### src/rtl/cpu_ctrl_pkg.sv
// Shared types and encodings for the multi-cycle RV32I control FSM.
package cpu_ctrl_pkg;

  typedef enum logic [2:0] {
    ST_IDLE, ST_FETCH, ST_DECODE, ST_EXEC, ST_MEM, ST_MULDIV_WAIT, ST_WB, ST_TRAP
  } state_e;

  typedef enum logic [3:0] {
    CLS_ALU_R, CLS_ALU_I, CLS_LOAD, CLS_STORE, CLS_BRANCH, CLS_JAL, CLS_JALR,
    CLS_LUI, CLS_AUIPC, CLS_SYSTEM, CLS_FENCE, CLS_ILLEGAL
  } instr_class_e;

  localparam logic [6:0] OPC_OP     = 7'b0110011;
  localparam logic [6:0] OPC_OP_IMM = 7'b0010011;
  localparam logic [6:0] OPC_LOAD   = 7'b0000011;
  localparam logic [6:0] OPC_STORE  = 7'b0100011;
  localparam logic [6:0] OPC_BRANCH = 7'b1100011;
  localparam logic [6:0] OPC_JAL    = 7'b1101111;
  localparam logic [6:0] OPC_JALR   = 7'b1100111;
  localparam logic [6:0] OPC_LUI    = 7'b0110111;
  localparam logic [6:0] OPC_AUIPC  = 7'b0010111;
  localparam logic [6:0] OPC_SYSTEM = 7'b1110011;
  localparam logic [6:0] OPC_FENCE  = 7'b0001111;

  localparam logic [31:0] ECALL_WORD  = 32'h0000_0073;
  localparam logic [31:0] EBREAK_WORD = 32'h0010_0073;

  localparam logic [1:0] PC_SRC_PLUS4  = 2'b00;
  localparam logic [1:0] PC_SRC_TARGET = 2'b01;
  localparam logic [1:0] PC_SRC_JALR   = 2'b10;
  localparam logic [1:0] PC_SRC_TRAP   = 2'b11;

  localparam logic [1:0] WB_SRC_ALU  = 2'b00;
  localparam logic [1:0] WB_SRC_LOAD = 2'b01;
  localparam logic [1:0] WB_SRC_PC4  = 2'b10;
  localparam logic [1:0] WB_SRC_IMM  = 2'b11;

  localparam logic [1:0] ALU_OP_ADD   = 2'b00;
  localparam logic [1:0] ALU_OP_BRCMP = 2'b01;
  localparam logic [1:0] ALU_OP_FUNCT = 2'b10;

  localparam logic [3:0] CAUSE_ILLEGAL = 4'd2;
  localparam logic [3:0] CAUSE_EBREAK  = 4'd3;
  localparam logic [3:0] CAUSE_ECALL   = 4'd11;

endpackage

### src/rtl/cpu_instr_classifier.sv
// Combinational instruction classifier: opcode class plus legality and trap kinds.
module cpu_instr_classifier
  import cpu_ctrl_pkg::*;
#(
  parameter bit SUPPORT_M   = 1'b0,
  parameter bit SUPPORT_CSR = 1'b1
) (
  input  logic [31:0]  instr,
  output instr_class_e cls,
  output logic         legal,
  output logic         is_muldiv,
  output logic         is_ecall,
  output logic         is_ebreak
);

  always_comb begin
    cls       = CLS_ILLEGAL;
    legal     = 1'b1;
    is_muldiv = 1'b0;
    is_ecall  = 1'b0;
    is_ebreak = 1'b0;
    case (instr[6:0])
      OPC_OP: begin
        cls = CLS_ALU_R;
        if (instr[31:25] == 7'b0000001) begin
          is_muldiv = SUPPORT_M;
          legal     = SUPPORT_M;
        end
      end
      OPC_OP_IMM: cls = CLS_ALU_I;
      OPC_LOAD:   cls = CLS_LOAD;
      OPC_STORE:  cls = CLS_STORE;
      OPC_BRANCH: cls = CLS_BRANCH;
      OPC_JAL:    cls = CLS_JAL;
      OPC_JALR:   cls = CLS_JALR;
      OPC_LUI:    cls = CLS_LUI;
      OPC_AUIPC:  cls = CLS_AUIPC;
      OPC_FENCE:  cls = CLS_FENCE;
      OPC_SYSTEM: begin
        cls = CLS_SYSTEM;
        // funct3=000 is only legal as the exact ECALL/EBREAK words
        if (instr[14:12] == 3'b000) begin
          is_ecall  = (instr == ECALL_WORD);
          is_ebreak = (instr == EBREAK_WORD);
          legal     = (instr == ECALL_WORD) || (instr == EBREAK_WORD);
        end else begin
          legal = SUPPORT_CSR;
        end
      end
      default: legal = 1'b0;
    endcase
  end

endmodule

### src/rtl/cpu_multicycle_controller.sv
// Multi-cycle RV32I control FSM: FETCH/DECODE/EXEC/MEM/WB with handshaked memories,
// MUL/DIV sequencing and precise traps.
module cpu_multicycle_controller
  import cpu_ctrl_pkg::*;
#(
  parameter bit SUPPORT_M   = 1'b0,
  parameter bit SUPPORT_CSR = 1'b1
) (
  input  logic        clk,
  input  logic        rst_n,
  input  logic [31:0] instr,
  input  logic        imem_ready,
  input  logic        dmem_ready,
  input  logic        branch_taken,
  input  logic        muldiv_done,
  output logic        imem_req,
  output logic        ir_write,
  output logic        dmem_req,
  output logic        dmem_we,
  output logic        pc_write,
  output logic [1:0]  pc_src,
  output logic        reg_write,
  output logic [1:0]  writeback_src,
  output logic [1:0]  ALU_op,
  output logic        ALU_src,
  output logic        alu_src1_is_pc,
  output logic        csr_read,
  output logic        muldiv_start,
  output logic        trap,
  output logic [3:0]  trap_cause,
  output logic        instret
);

  state_e       state_q, state_d;
  instr_class_e cls;
  logic         legal, is_muldiv, is_ecall, is_ebreak;

  cpu_instr_classifier #(
    .SUPPORT_M  (SUPPORT_M),
    .SUPPORT_CSR(SUPPORT_CSR)
  ) u_classifier (
    .instr    (instr),
    .cls      (cls),
    .legal    (legal),
    .is_muldiv(is_muldiv),
    .is_ecall (is_ecall),
    .is_ebreak(is_ebreak)
  );

  always_ff @(posedge clk or negedge rst_n) begin
    if (!rst_n) state_q <= ST_IDLE;
    else        state_q <= state_d;
  end

  always_comb begin
    state_d = state_q;
    case (state_q)
      ST_IDLE:   state_d = ST_FETCH;
      ST_FETCH:  if (imem_ready) state_d = ST_DECODE;
      ST_DECODE: begin
        if (!legal || is_ecall || is_ebreak) state_d = ST_TRAP;
        else if (cls == CLS_FENCE)           state_d = ST_WB;
        else                                 state_d = ST_EXEC;
      end
      ST_EXEC: begin
        if (cls == CLS_BRANCH)                         state_d = ST_FETCH;
        else if (cls == CLS_LOAD || cls == CLS_STORE) state_d = ST_MEM;
        else if (is_muldiv)                            state_d = ST_MULDIV_WAIT;
        else                                           state_d = ST_WB;
      end
      ST_MEM: begin
        if (dmem_ready) state_d = (cls == CLS_STORE) ? ST_FETCH : ST_WB;
      end
      ST_MULDIV_WAIT: if (muldiv_done) state_d = ST_WB;
      ST_WB:          state_d = ST_FETCH;
      ST_TRAP:        state_d = ST_FETCH;
      default:        state_d = ST_IDLE;
    endcase
  end

  always_comb begin
    imem_req       = 1'b0;
    ir_write       = 1'b0;
    dmem_req       = 1'b0;
    dmem_we        = 1'b0;
    pc_write       = 1'b0;
    pc_src         = PC_SRC_PLUS4;
    reg_write      = 1'b0;
    writeback_src  = WB_SRC_ALU;
    ALU_op         = ALU_OP_ADD;
    ALU_src        = 1'b0;
    alu_src1_is_pc = 1'b0;
    csr_read       = 1'b0;
    muldiv_start   = 1'b0;
    trap           = 1'b0;
    trap_cause     = '0;
    instret        = 1'b0;
    case (state_q)
      ST_FETCH: begin
        imem_req = 1'b1;
        ir_write = imem_ready;
      end
      ST_EXEC: begin
        case (cls)
          CLS_ALU_R, CLS_ALU_I: ALU_op = ALU_OP_FUNCT;
          CLS_BRANCH:           ALU_op = ALU_OP_BRCMP;
          default:              ALU_op = ALU_OP_ADD;
        endcase
        ALU_src = (cls == CLS_ALU_I) || (cls == CLS_LOAD) || (cls == CLS_STORE) ||
                  (cls == CLS_JAL) || (cls == CLS_JALR) || (cls == CLS_LUI) ||
                  (cls == CLS_AUIPC);
        alu_src1_is_pc = (cls == CLS_AUIPC) || (cls == CLS_JAL);
        muldiv_start   = is_muldiv;
        if (cls == CLS_BRANCH) begin
          pc_write = 1'b1;
          instret  = 1'b1;
          pc_src   = branch_taken ? PC_SRC_TARGET : PC_SRC_PLUS4;
        end
      end
      ST_MEM: begin
        dmem_req = 1'b1;
        dmem_we  = (cls == CLS_STORE);
        if (cls == CLS_STORE && dmem_ready) begin
          pc_write = 1'b1;
          instret  = 1'b1;
        end
      end
      ST_WB: begin
        reg_write = (cls != CLS_FENCE);
        pc_write  = 1'b1;
        instret   = 1'b1;
        csr_read  = (cls == CLS_SYSTEM);
        case (cls)
          CLS_LOAD:             writeback_src = WB_SRC_LOAD;
          CLS_JAL, CLS_JALR:    writeback_src = WB_SRC_PC4;
          CLS_LUI, CLS_SYSTEM:  writeback_src = WB_SRC_IMM;
          default:              writeback_src = WB_SRC_ALU;
        endcase
        if (cls == CLS_JAL)       pc_src = PC_SRC_TARGET;
        else if (cls == CLS_JALR) pc_src = PC_SRC_JALR;
      end
      ST_TRAP: begin
        trap     = 1'b1;
        pc_write = 1'b1;
        pc_src   = PC_SRC_TRAP;
        if (is_ecall)       trap_cause = CAUSE_ECALL;
        else if (is_ebreak) trap_cause = CAUSE_EBREAK;
        else                trap_cause = CAUSE_ILLEGAL;
      end
      default: ;
    endcase
  end

endmodule
### config.mk
export PLATFORM = ihp-sg13g2
export DESIGN_NAME = cpu_multicycle_controller
export DESIGN_NICKNAME = d
export VERILOG_FILES = /design/src/rtl/cpu_ctrl_pkg.sv /design/src/rtl/cpu_instr_classifier.sv /design/src/rtl/cpu_multicycle_controller.sv
export SDC_FILE = /design/constraint.sdc
export NUM_CORES = 1
export LEC_CHECK = 0
export ABC_AREA = 1
export BUFFER_PORTS_ARGS = -buffer_cell sg13g2_buf_2
export CAP_MARGIN = 30
export CORE_AREA = 24 24 87 90
export CTS_CLUSTER_DIAMETER = 30
export CTS_CLUSTER_SIZE = 4
export DETAILED_ROUTE_END_ITERATION = 16
export DIE_AREA = 0 0 111 114
export PLACE_DENSITY = 0.68
export SYNTH_ARGS = -nofsm -noshare
export SYNTH_HDL_FRONTEND = slang
export SYNTH_SLANG_ARGS = --single-unit
### constraint.sdc
create_clock -name clk -period 2.4 [get_ports clk]
set_input_delay 0.12 -clock clk [delete_from_list [all_inputs] [get_ports clk]]
set_output_delay 0.12 -clock clk [all_outputs]
set_load 0.03 [all_outputs]
* Word-level counts from Yosys, hierarchy flattened *
Cells that the tools add are included.

cells by class
  reduce and logical (&&, ||, !) cells = 23
  muxes and demuxes = 42
  equality and inequality tests = 35

operators by type and width
  cell                    number
  $pmux W4 S11            1
  $eq A32 B21 Y1 const B  1
  $eq A32 B7 Y1 const B   1
  $eq A7 B7 Y1 const B    4
  $eq A7 B6 Y1 const B    3
  $mux W3                 7
  $mux W1                 20
  $pmux W3 S6             1
  $eq A4 B3 Y1 const B    4
  $eq A7 B5 Y1 const B    2
  $eq A3 B3 Y1 const B    4
  $eq A4 B4 Y1 const B    3
  $pmux W2 S3             2
  $logic_or A1 B1 Y1      11
  $mux W2                 5
  $pmux W1 S3             3
  $reduce_or A9 Y1        1
  $eq A4 B2 Y1 const B    2
  $mux W4                 2
  $reduce_or A2 Y1        4
  $eq A7 B1 Y1 const B    1
  $eq A7 B2 Y1 const B    1
  $eq A7 B4 Y1 const B    1
  $eq A3 B2 Y1 const B    2
  11 further kinds        14

storage, ports and cells
  output and inout port bits = 22
  input port bits = 38
  register bits after elaboration = 3

* Depth between registers and ports, before layout *
Gate-level depths: netlist of run 1.

  word-level depth = 10
  mapped depth = 9
  depth with buffers taken out = 9

* By module *
From an unflattened synthesis of run 1, not the netlist that was laid out.

second synthesis, totals
  cells, all modules = 185
  area, all modules = 1605.7 um^2

modules (own cells, without submodules)
  module                     area each (um^2)  cells each  instances
  cpu_multicycle_controller  918.1             104         1
  cpu_instr_classifier       687.6             81          1

* Worst setup path before layout of run 1 *
OpenSTA, ideal clock, no wires.

  path type = register -> output
  start = reg state_q[2]
  end = out trap_cause[3]
  cell stages (with the launch flop) = 5
  required time = 2.280 ns
  setup slack = 1.183 ns
  arrival time = 1.097 ns
  cells stage by stage = dfrbpq_1 nand3_1 inv_1 nand4_1 nor3_1

between the ends
  longest elaborated chain between the ends = 2

ends and longest elaborated chain
  item                    RTL line                         RTL
  from (decl)             cpu_multicycle_controller.sv:34  state_e state_q, state_d;
  from (signal assigned)  cpu_multicycle_controller.sv:52  else state_q <= state_d;
  $eq A3 B3 Y1            cpu_multicycle_controller.sv:98  case (state_q)
  $mux W4                 cpu_multicycle_controller.sv:98
  to (decl)               cpu_multicycle_controller.sv:30  output logic [3:0] trap_cause,

Every way passes these cells.

* Worst setup path after layout of run 1 *
Ends and elaborated chain as after synthesis.

==> impl_metrics.csv, run 1 <==
group,metric,value,unit
pwr,p_leak,130,nW
drt,drt_pre_antenna_iters,3,
cells_and_area,largest_register_ffs,3,
grt,grtUsageTotal,0.0482,
cells_and_area,nets,234,
critical_path,r2r-end,"state_q[0]",
floorplanning,initial_utilization,0.338,
place,gp_congestion,0.539,
grt,overflow,0,
drt,wl_per_cell,23.3,um
cells_and_area,multi_input_area,953,um^2
timing,worstMarginPinSlew,0.195,ns
synth,yosysWarningCount,1,
pwr,p_per_area,275,nW/um^2
synth,ys_ff_latch,3,
place,placedCellCount,191,
grt,grt_max_degree,8,
timing,fin_crit,1.27,ns
clocking,cts_root_buffer,"buf_2",
cells_and_area,top_register,"state_q",
timing,tns,0,ns
cells_and_area,fill_cells,262,
cells_and_area,top_regs,"state_q: 3 flops",
clocking,hold_buffers,0,
timing,drv_fanout,0,
critical_path,cp_cell_sequence,"nand3_1 > inv_1 > nand4_1 > nor3_1 > buf_2",
clocking,cts_tree,"built",
drt,via_per_inst,5.15,
timing,rsz0062_at_grt,"false",
synth,syn_area_per_cell,9.46,um^2
timing,fmax,0.786,GHz
cells_and_area,antenna_cells,0,
cells_and_area,final_cell_mix,"60 x buf_2, 23 x nand2_1, 21 x nor2_1",
floorplanning,fp.dieW,111,um
worst_hold_path,min_path_type,"input port to async pin",
outcome,status,"finished, final reports clean",
drt,drt_iter0_drc,89,
clocking,numCtsBuffers,3,
clocking,cts.sinks,3,
floorplanning,design.portCount,60,
critical_path,r2r-start,"state_q[2]",
floorplanning,num_tap_cells,0,
floorplanning,core_area,3800,um^2
synth,synth-simple-area-share,0.673,
clocking,clkTransAtPathRegs,0.03,ns
cells_and_area,final_common_cell,"buf_2",
floorplanning,die_y,114,um
timing,setup_viol,0,
critical_path,cp-startpoint,"state_q[2]",
timing,fin_skew,0.00128,ns
drt,wl,4540,um
critical_path,ff2ff_path_depth,6,
critical_path,critPathRequiredTime,2.28,ns
synth,synth_comb_area_leader,"simple AND/OR/NAND/NOR gates",
critical_path,crit_slowest_cell,"dfrbpq_1",
critical_path,cp-start-kind,"flip-flop",
cells_and_area,syn2layout_area_growth,41.6,%
critical_path,cp-end-kind,"output port",
synth,synth_cell_types,25,
drt,final_antenna_net_count,0,
grt,antenna_found_initial,0,
place,dp_hpwl,4160,um
timing,slew_headroom,0.922,
cells_and_area,regArea,147,um^2
clocking,postCtsSetupRepairBufs,0,
critical_path,arrival,1.15,ns
run,maxCapViolations,0,
timing,hold_violations,0,
grt,grt_pass1_wl,6750,um
synth,seq_area_frac_synth,0.114,
synth,ys.flop_type,"dfrbpq_1",
synth,synth_area,1290,um^2
critical_path,rrSetupSlack,1.43,ns
clocking,cts_resized,0,
critical_path,crit_type,"flip-flop to output port",
grt,grt_pass1_vias,1029,
floorplanning,dieArea,12700,um^2
clocking,clock_latency,0.13,ns
cells_and_area,stdcell_count,195,
floorplanning,placementRows,16,
timing,finalCritPeriodShare,0.530,
synth,synthMuxAreaShare,0,
pwr,vdd_drop_max,2.13,mV
cells_and_area,drive_gt1_frac,0.441,
clocking,clockBufferDepth,2,
synth,synth_compound_area_frac,0.0677,
drt,num_vias,1005,
drt,drcViolationCount,0,
place,io_buffers,57,
timing,finalMaxSlewViolations,0,
critical_path,critPathMaxStageDelay,0.29,ns
synth,syn_inst,136,
synth,synth-xor-area-share,0,
critical_path,crit_fanout,7,
clocking,htree_num_levels,1,
-- critical path: cells and delay by family (launching register included) --
kind          cells  cell delay, ns
buf+inv           2            0.26
flops             1            0.29
simple gates      3            0.46
-- how the worst max path moves through the flow --
stage,endpoint,slack [ns],cells past startpoint
floorplan,trap_cause[3],1.18,4
global placement,pc_write,1.31,7
detailed placement,trap_cause[3],1.28,5
CTS,trap_cause[3],1.13,5
global route,trap_cause[3],1.02,5
finish,trap_cause[3],1.13,5
-- Yosys cell counts, types with 3 or more instances --
master | count | share of area
inv_2 | 9 | 0.051
nor4_1 | 3 | 0.025
nor2b_1 | 4 | 0.028
a21oi_1 | 7 | 0.049
nor2_2 | 3 | 0.025
dfrbpq_1 | 3 | 0.11
and2_1 | 3 | 0.021
nor2_1 | 21 | 0.12
inv_1 | 13 | 0.055
nor3_2 | 5 | 0.063
nand2_2 | 4 | 0.034
nand2_1 | 23 | 0.13
buf_1 | 3 | 0.017
nor3_1 | 7 | 0.049
nand3_1 | 14 | 0.099
-- routing by layer --
metal / share of wire / up-vias / global-route usage / wire length (um)
Metal5: 0 / - / 0 / 0
Metal3: 0.37 / 2 / 0.0631 / 1700
Metal1: - / 550 / - / -
Metal2: 0.62 / 453 / 0.141 / 2840
Metal4: 0.00044 / 0 / 0 / 2
-- per-stage QoR --
step / setup WS (ns) / area (um^2) / total power [W] / hold slack (ns) / utilization
6_report: 1.13 / 1820 / 0.000500 / 0.168 / 0.479
2_1_floorplan: 1.18 / 1290 / 0.000356 / 0.217 / -
3_5_place_dp: 1.28 / 1790 / 0.000461 / 0.304 / 0.470
5_1_grt: 1.02 / 1820 / 0.000542 / 0.161 / 0.479
4_1_cts: 1.13 / 1820 / 0.000503 / 0.168 / 0.479
3_3_place_gp: 1.31 / 1790 / 0.000454 / 0.302 / 0.470
-- area by class of cell --
cell class,instances,area share
clock buffers,3,0.0149
clock inverters,1,0.00299
inverters,24,0.0867
multi-input cells,105,0.523
flip-flops and latches,3,0.0807
tie cells,2,0.00797
repair buffers,57,0.284
-- cells by family (layout without fill, tap and decap cells) --
kind of cell | Yosys count | count (layout)
and+or+nand+nor | 96 | 96
buffers and inverters | 27 | 85
AOI/OAI and AO/OA | 9 | 9
DFF | 3 | 3
other | 1 | 2
-- where the power goes --
part	internal, W	switching, W	total, W
Combinational	0.000124	0.000196	0.000320
Sequential	0.000108	0.0000313	0.000139
Clock	0.0000256	0.0000157	0.0000414
Total	0.000258	0.000243	0.000500
No activity file was read; power rests on OpenSTA's default activity.
==> run 2: changes to the inputs <==
- PLACE_DENSITY: 0.68 -> 0.7
- clock period: 2.4 -> 1.1 ns (I/O delays scaled with it)
==> run 2 against run 1 <==
  * Sequential share of layout area shrank 0.34 points
  * Critical path depth up 2
  * Critical endpoint is now pc_write
  * Count of clock-buffer cells in the layout did not move
==> impl_metrics.csv, run 2 (synthesis results as in run 1) <==
group,metric,value,unit
outcome,status,"finished, final reports clean",
critical_path,r2r-end,"state_q[2]",
drt,wl_metal4,75,um
floorplanning,design.portCount,60,
critical_path,crit_fanout,6,
cells_and_area,final_common_cell,"buf_2",
cells_and_area,drive_gt1_frac,0.429,
clocking,clockBufferDepth,2,
drt,dr_wl_metal3,1880,um
grt,grt_pass1_vias,1004,
cells_and_area,largest_register_ffs,3,
clocking,hold_buffers,0,
critical_path,arrival,1.02,ns
drt,via_per_inst,5.18,
floorplanning,initial_utilization,0.338,
critical_path,ff2ff_path_depth,9,
drt,wl,4830,um
drt,drt_iter0_drc,82,
timing,hold_violations,0,
timing,slew_headroom,0.928,
floorplanning,core_area,3800,um^2
place,gp_congestion,0.565,
critical_path,rrSetupSlack,0.06,ns
clocking,htree_num_levels,1,
pwr,vdd_drop_max,6.55,mV
floorplanning,dieArea,12700,um^2
critical_path,cp-start-kind,"flip-flop",
drt,wl_per_cell,23.0,um
worst_hold_path,min_path_type,"input port to async pin",
cells_and_area,syn2layout_area_growth,53.3,%
timing,finalCritPeriodShare,0.979,
clocking,numCtsBuffers,3,
cells_and_area,top_regs,"state_q: 3 flops",
floorplanning,die_y,114,um
critical_path,r2r-start,"state_q[2]",
critical_path,critPathRequiredTime,1.04,ns
clocking,clock_latency,0.14,ns
drt,drt_pre_antenna_iters,4,
drt,drcViolationCount,0,
timing,drv_fanout,0,
grt,overflow,0,
run,maxCapViolations,0,
place,dp_hpwl,4090,um
timing,worstMarginPinSlew,0.180,ns
drt,num_vias,1087,
critical_path,crit_type,"flip-flop to output port",
pwr,p_per_area,623,nW/um^2
grt,grt_max_degree,8,
cells_and_area,antenna_cells,0,
timing,holdWs,0.102,ns
place,post_dp_cell_area,1810,um^2
floorplanning,placementRows,16,
timing,setup_viol,0,
clocking,cts_tree,"built",
timing,fin_skew,0.00133,ns
drt,metal2Wirelength,2870,um
clocking,cts.sinks,3,
critical_path,cp-end-kind,"output port",
cells_and_area,top_register,"state_q",
place,io_buffers,57,
pwr,p_leak,121,nW
timing,finalMaxSlewViolations,0,
drt,final_antenna_net_count,0,
clocking,cts_root_buffer,"buf_2",
cells_and_area,finalInstanceArea,1970,um^2
timing,fin_crit,1.08,ns
cells_and_area,final_cell_mix,"58 x buf_2, 23 x nand2_1, 21 x nor2_1",
clocking,clkTransAtPathRegs,0.04,ns
cells_and_area,nets,249,
floorplanning,num_tap_cells,0,
timing,rsz0062_at_grt,"true",
timing,tns,0,ns
floorplanning,fp.dieW,111,um
grt,grtUsageTotal,0.0480,
grt,grt_pass1_wl,6700,um
grt,antenna_found_initial,0,
timing,fmax,0.928,GHz
[run 2: how the worst max path moves through the flow]
stage	slack, ns	depth (start not counted)	endpoint	start
after floorplan	0.02	6	pc_write	state_q[2]
after global placement	0.12	5	trap_cause[3]	state_q[2]
after detailed placement	0.1	5	trap_cause[3]	state_q[2]
after CTS	0.02	5	trap_cause[3]	state_q[0]
after global routing	-0.05	7	pc_write	state_q[2]
final	0.02	7	pc_write	state_q[2]
[run 2: power by group]
group / switching [W] / internal (W) / total, W
sequential: 0.0000517 / 0.000246 / 0.000297
clock: 0.0000422 / 0.0000561 / 0.0000983
combinational: 0.000497 / 0.000337 / 0.000834
total: 0.000591 / 0.000638 / 0.00123
[run 2: timing repair]
item,4_1_cts,5_1_grt
setup endpoints to repair,5,5
setup buffers,0,13
pin swaps,1,7
resized for setup,2,5
gates cloned,0,0
[run 2: through the flow]
stage,total power (W),worst slack [ns],utilization,cells
6_report,0.00123,0.0226,0.519,210
5_1_grt,0.00133,-0.0511,0.519,210
3_3_place_gp,0.00100,0.120,0.476,193
2_1_floorplan,0.000776,0.0151,-,137
3_5_place_dp,0.00102,0.0981,0.476,193
4_1_cts,0.00112,0.0206,0.486,197
[run 2: layout make-up]
class                   count  area [um^2]
fillers                   260         1830
multi-input cells         105          960
tie cells                   2         14.5
repair buffers             72          655
inverters                  24          158
flip-flops and latches      3          152
clock inverters             1         5.44
clock buffers               3         27.2
[run 2: per-layer routing]
metal | vias to the layer above | part of all wire | global-route usage
Metal1 | 577 | - | -
Metal4 | 0 | 0.016 | 0
Metal5 | - | 0 | 0
Metal3 | 12 | 0.39 | 0.0665
Metal2 | 498 | 0.59 | 0.135
[run 2: critical path: stages, from the launching register on]
cell and delay [ns]:
dfrbpq_2 0.23, inv_4 0.04, nor3_2 0.15, nand3_1 0.18, inv_2 0.06, nand2_1 0.07
nand3_1 0.04, buf_2 0.12
==> run 3: changes to the inputs <==
- CAP_MARGIN: 30 -> 15
- RECOVER_POWER: unset -> 25
==> run 3 against run 2 <==
  * Core utilization decreased by 0.095 points
  * Cell count unchanged
  * Hold slack improved by 0.031 ns
  * Wire length about the same
  * Maximum frequency about the same
  * Cell area decreased by 0.18%
  * Critical path depth unchanged
  * Clock power about the same
  * Non-clock buffer count unchanged
  * Worst setup slack got worse by 0.00063 ns
  * Sequential power about the same
  * Largest cell class unchanged
  * Largest power group unchanged
==> impl_metrics.csv, run 3 (synthesis results as in run 1) <==
group,metric,value,unit
outcome,status,"finished, final reports clean",
floorplanning,dieArea,12700,um^2
cells_and_area,fin_util,0.518,
grt,antenna_found_initial,0,
timing,fin_skew,0.00133,ns
timing,slew_headroom,0.928,
cells_and_area,antenna_cells,0,
worst_hold_path,min_path_type,"input port to async pin",
clocking,cts.sinks,3,
cells_and_area,syn2layout_area_growth,53.0,%
critical_path,critPathRequiredTime,1.04,ns
pwr,vdd_drop_max,6.56,mV
cells_and_area,regArea,152,um^2
clocking,clock_latency,0.14,ns
cells_and_area,multi_input_area,960,um^2
critical_path,critPathMaxStageDelay,0.23,ns
timing,rsz0062_at_grt,"true",
grt,grt_pass1_vias,1004,
place,dp_hpwl,4090,um
drt,dr_wl_metal3,1880,um
drt,wl_metal4,75,um
grt,grt_pass1_wl,6700,um
drt,drcViolationCount,0,
clocking,hold_buffers,0,
timing,tns,0,ns
clocking,clockBufferDepth,2,
clocking,numCtsBuffers,3,
timing,finalMaxSlewViolations,0,
critical_path,critPathTopFamily,"simple AND/OR/NAND/NOR gates",
cells_and_area,final_common_cell,"buf_2",
grt,grt_max_degree,8,
drt,final_antenna_net_count,0,
drt,drt_pre_antenna_iters,4,
grt,overflow,0,
timing,worstMarginPinSlew,0.180,ns
critical_path,crit_buf_inv,3,
drt,wl,4830,um
cells_and_area,drive_gt1_frac,0.419,
floorplanning,placementRows,16,
timing,setup_viol,0,
floorplanning,die_y,114,um
critical_path,crit_type,"flip-flop to output port",
critical_path,arrival,1.02,ns
floorplanning,design.portCount,60,
critical_path,crit_fanout,6,
cells_and_area,nets,249,
place,io_buffers,57,
timing,fmax,0.928,GHz
critical_path,cp-end-kind,"output port",
clocking,clkTransAtPathRegs,0.04,ns
pwr,p_leak,121,nW
floorplanning,core_area,3800,um^2
clocking,htree_num_levels,1,
floorplanning,num_tap_cells,0,
drt,wl_per_cell,23.0,um
timing,drv_fanout,0,
timing,finalCritPeriodShare,0.980,
pwr,fin_total_pwr,0.00122,W
cells_and_area,largest_register_ffs,3,
critical_path,cp_cell_sequence,"inv_4 > nor3_2 > nand3_1 > inv_2 > nand2_1 > nand3_1 > buf_2",
drt,drt_iter0_drc,80,
drt,highest_layer,"Metal4",
cells_and_area,top_regs,"state_q: 3 flops",
drt,metal2Wirelength,2870,um
floorplanning,fp.dieW,111,um
drt,num_vias,1089,
critical_path,cp-start-kind,"flip-flop",
critical_path,crit_slowest_cell,"dfrbpq_2",
clocking,cts_root_buffer,"buf_2",
drt,via_per_inst,5.19,
run,maxCapViolations,0,
timing,fin_crit,1.08,ns
critical_path,cpMostUsedCell,"nand3_1",
floorplanning,initial_utilization,0.338,
grt,grtUsageTotal,0.0480,
clocking,cts_tree,"built",
cells_and_area,final_cell_mix,"56 x buf_2, 23 x nand2_1, 21 x nor2_1",
cells_and_area,top_register,"state_q",
place,gp_congestion,0.565,
timing,hold_violations,0,
pwr,p_per_area,622,nW/um^2
cells_and_area,fill_cells,260,
run 3: final timing paths:
path,startpoint,end,slack (ns),cells past startpoint
max in group asynchronous,rst_n,state_q[0],0.95,1
hold reg to reg,state_q[0],state_q[1],0.49,4
setup reg to reg,state_q[2],state_q[2],0.06,9
min in group clk,muldiv_done,state_q[1],0.20,4
setup / recovery,state_q[2],pc_write,0.02,7
hold / removal,rst_n,state_q[1],0.13,1
run 3: layer usage:
| metal | vias to the layer above | track usage |
|---|---|---|
| Metal5 | - | 0 |
| Metal4 | 0 | 0 |
| Metal3 | 12 | 0.0665 |
| Metal2 | 500 | 0.135 |
| Metal1 | 577 | - |
run 3: final cells by class:
type                            instances  area share
Multi-Input combinational cell        105       0.488
Timing Repair Buffer                   72       0.331
Inverter                               24      0.0802
Sequential cell                         3      0.0774
Clock buffer                            3      0.0138
Tie cell                                2     0.00737
Clock inverter                          1     0.00276
run 3: metrics by stage:
| step | hold slack (ns) | area, um^2 | cells | setup slack [ns] |
|---|---|---|---|---|
| final | 0.133 | 1970 | 210 | 0.0220 |
| after global routing | 0.131 | 1970 | 210 | -0.0511 |
| after detailed placement | 0.240 | 1810 | 193 | 0.0981 |
| after floorplan | 0.152 | 1300 | 137 | 0.0151 |
| after CTS | 0.103 | 1850 | 197 | 0.0206 |
| after global placement | 0.236 | 1810 | 193 | 0.120 |
run 3: worst reg2reg max path: cells and delay by family (launching register included):
| kind | cells | stage delay, ns |
|---|---|---|
| buf+inv | 2 | 0.18 |
| flops | 1 | 0.22 |
| simple gates | 7 | 0.52 |
run 3: where the power goes:
| group | total (W) | internal [W] | switching, W |
|---|---|---|---|
| logic | 0.000829 | 0.000333 | 0.000496 |
| registers | 0.000298 | 0.000246 | 0.0000519 |
| clock network | 0.0000983 | 0.0000561 | 0.0000422 |
| total | 0.00122 | 0.000634 | 0.000590 |
run 3: what timing repair did:
item                                    in CTS  in global routing
gates resized for setup                      2                  5
hold endpoints to repair                     0                  0
setup buffers                                0                 13
endpoints found under the setup margin       5                  5
pin swaps                                    1                  7
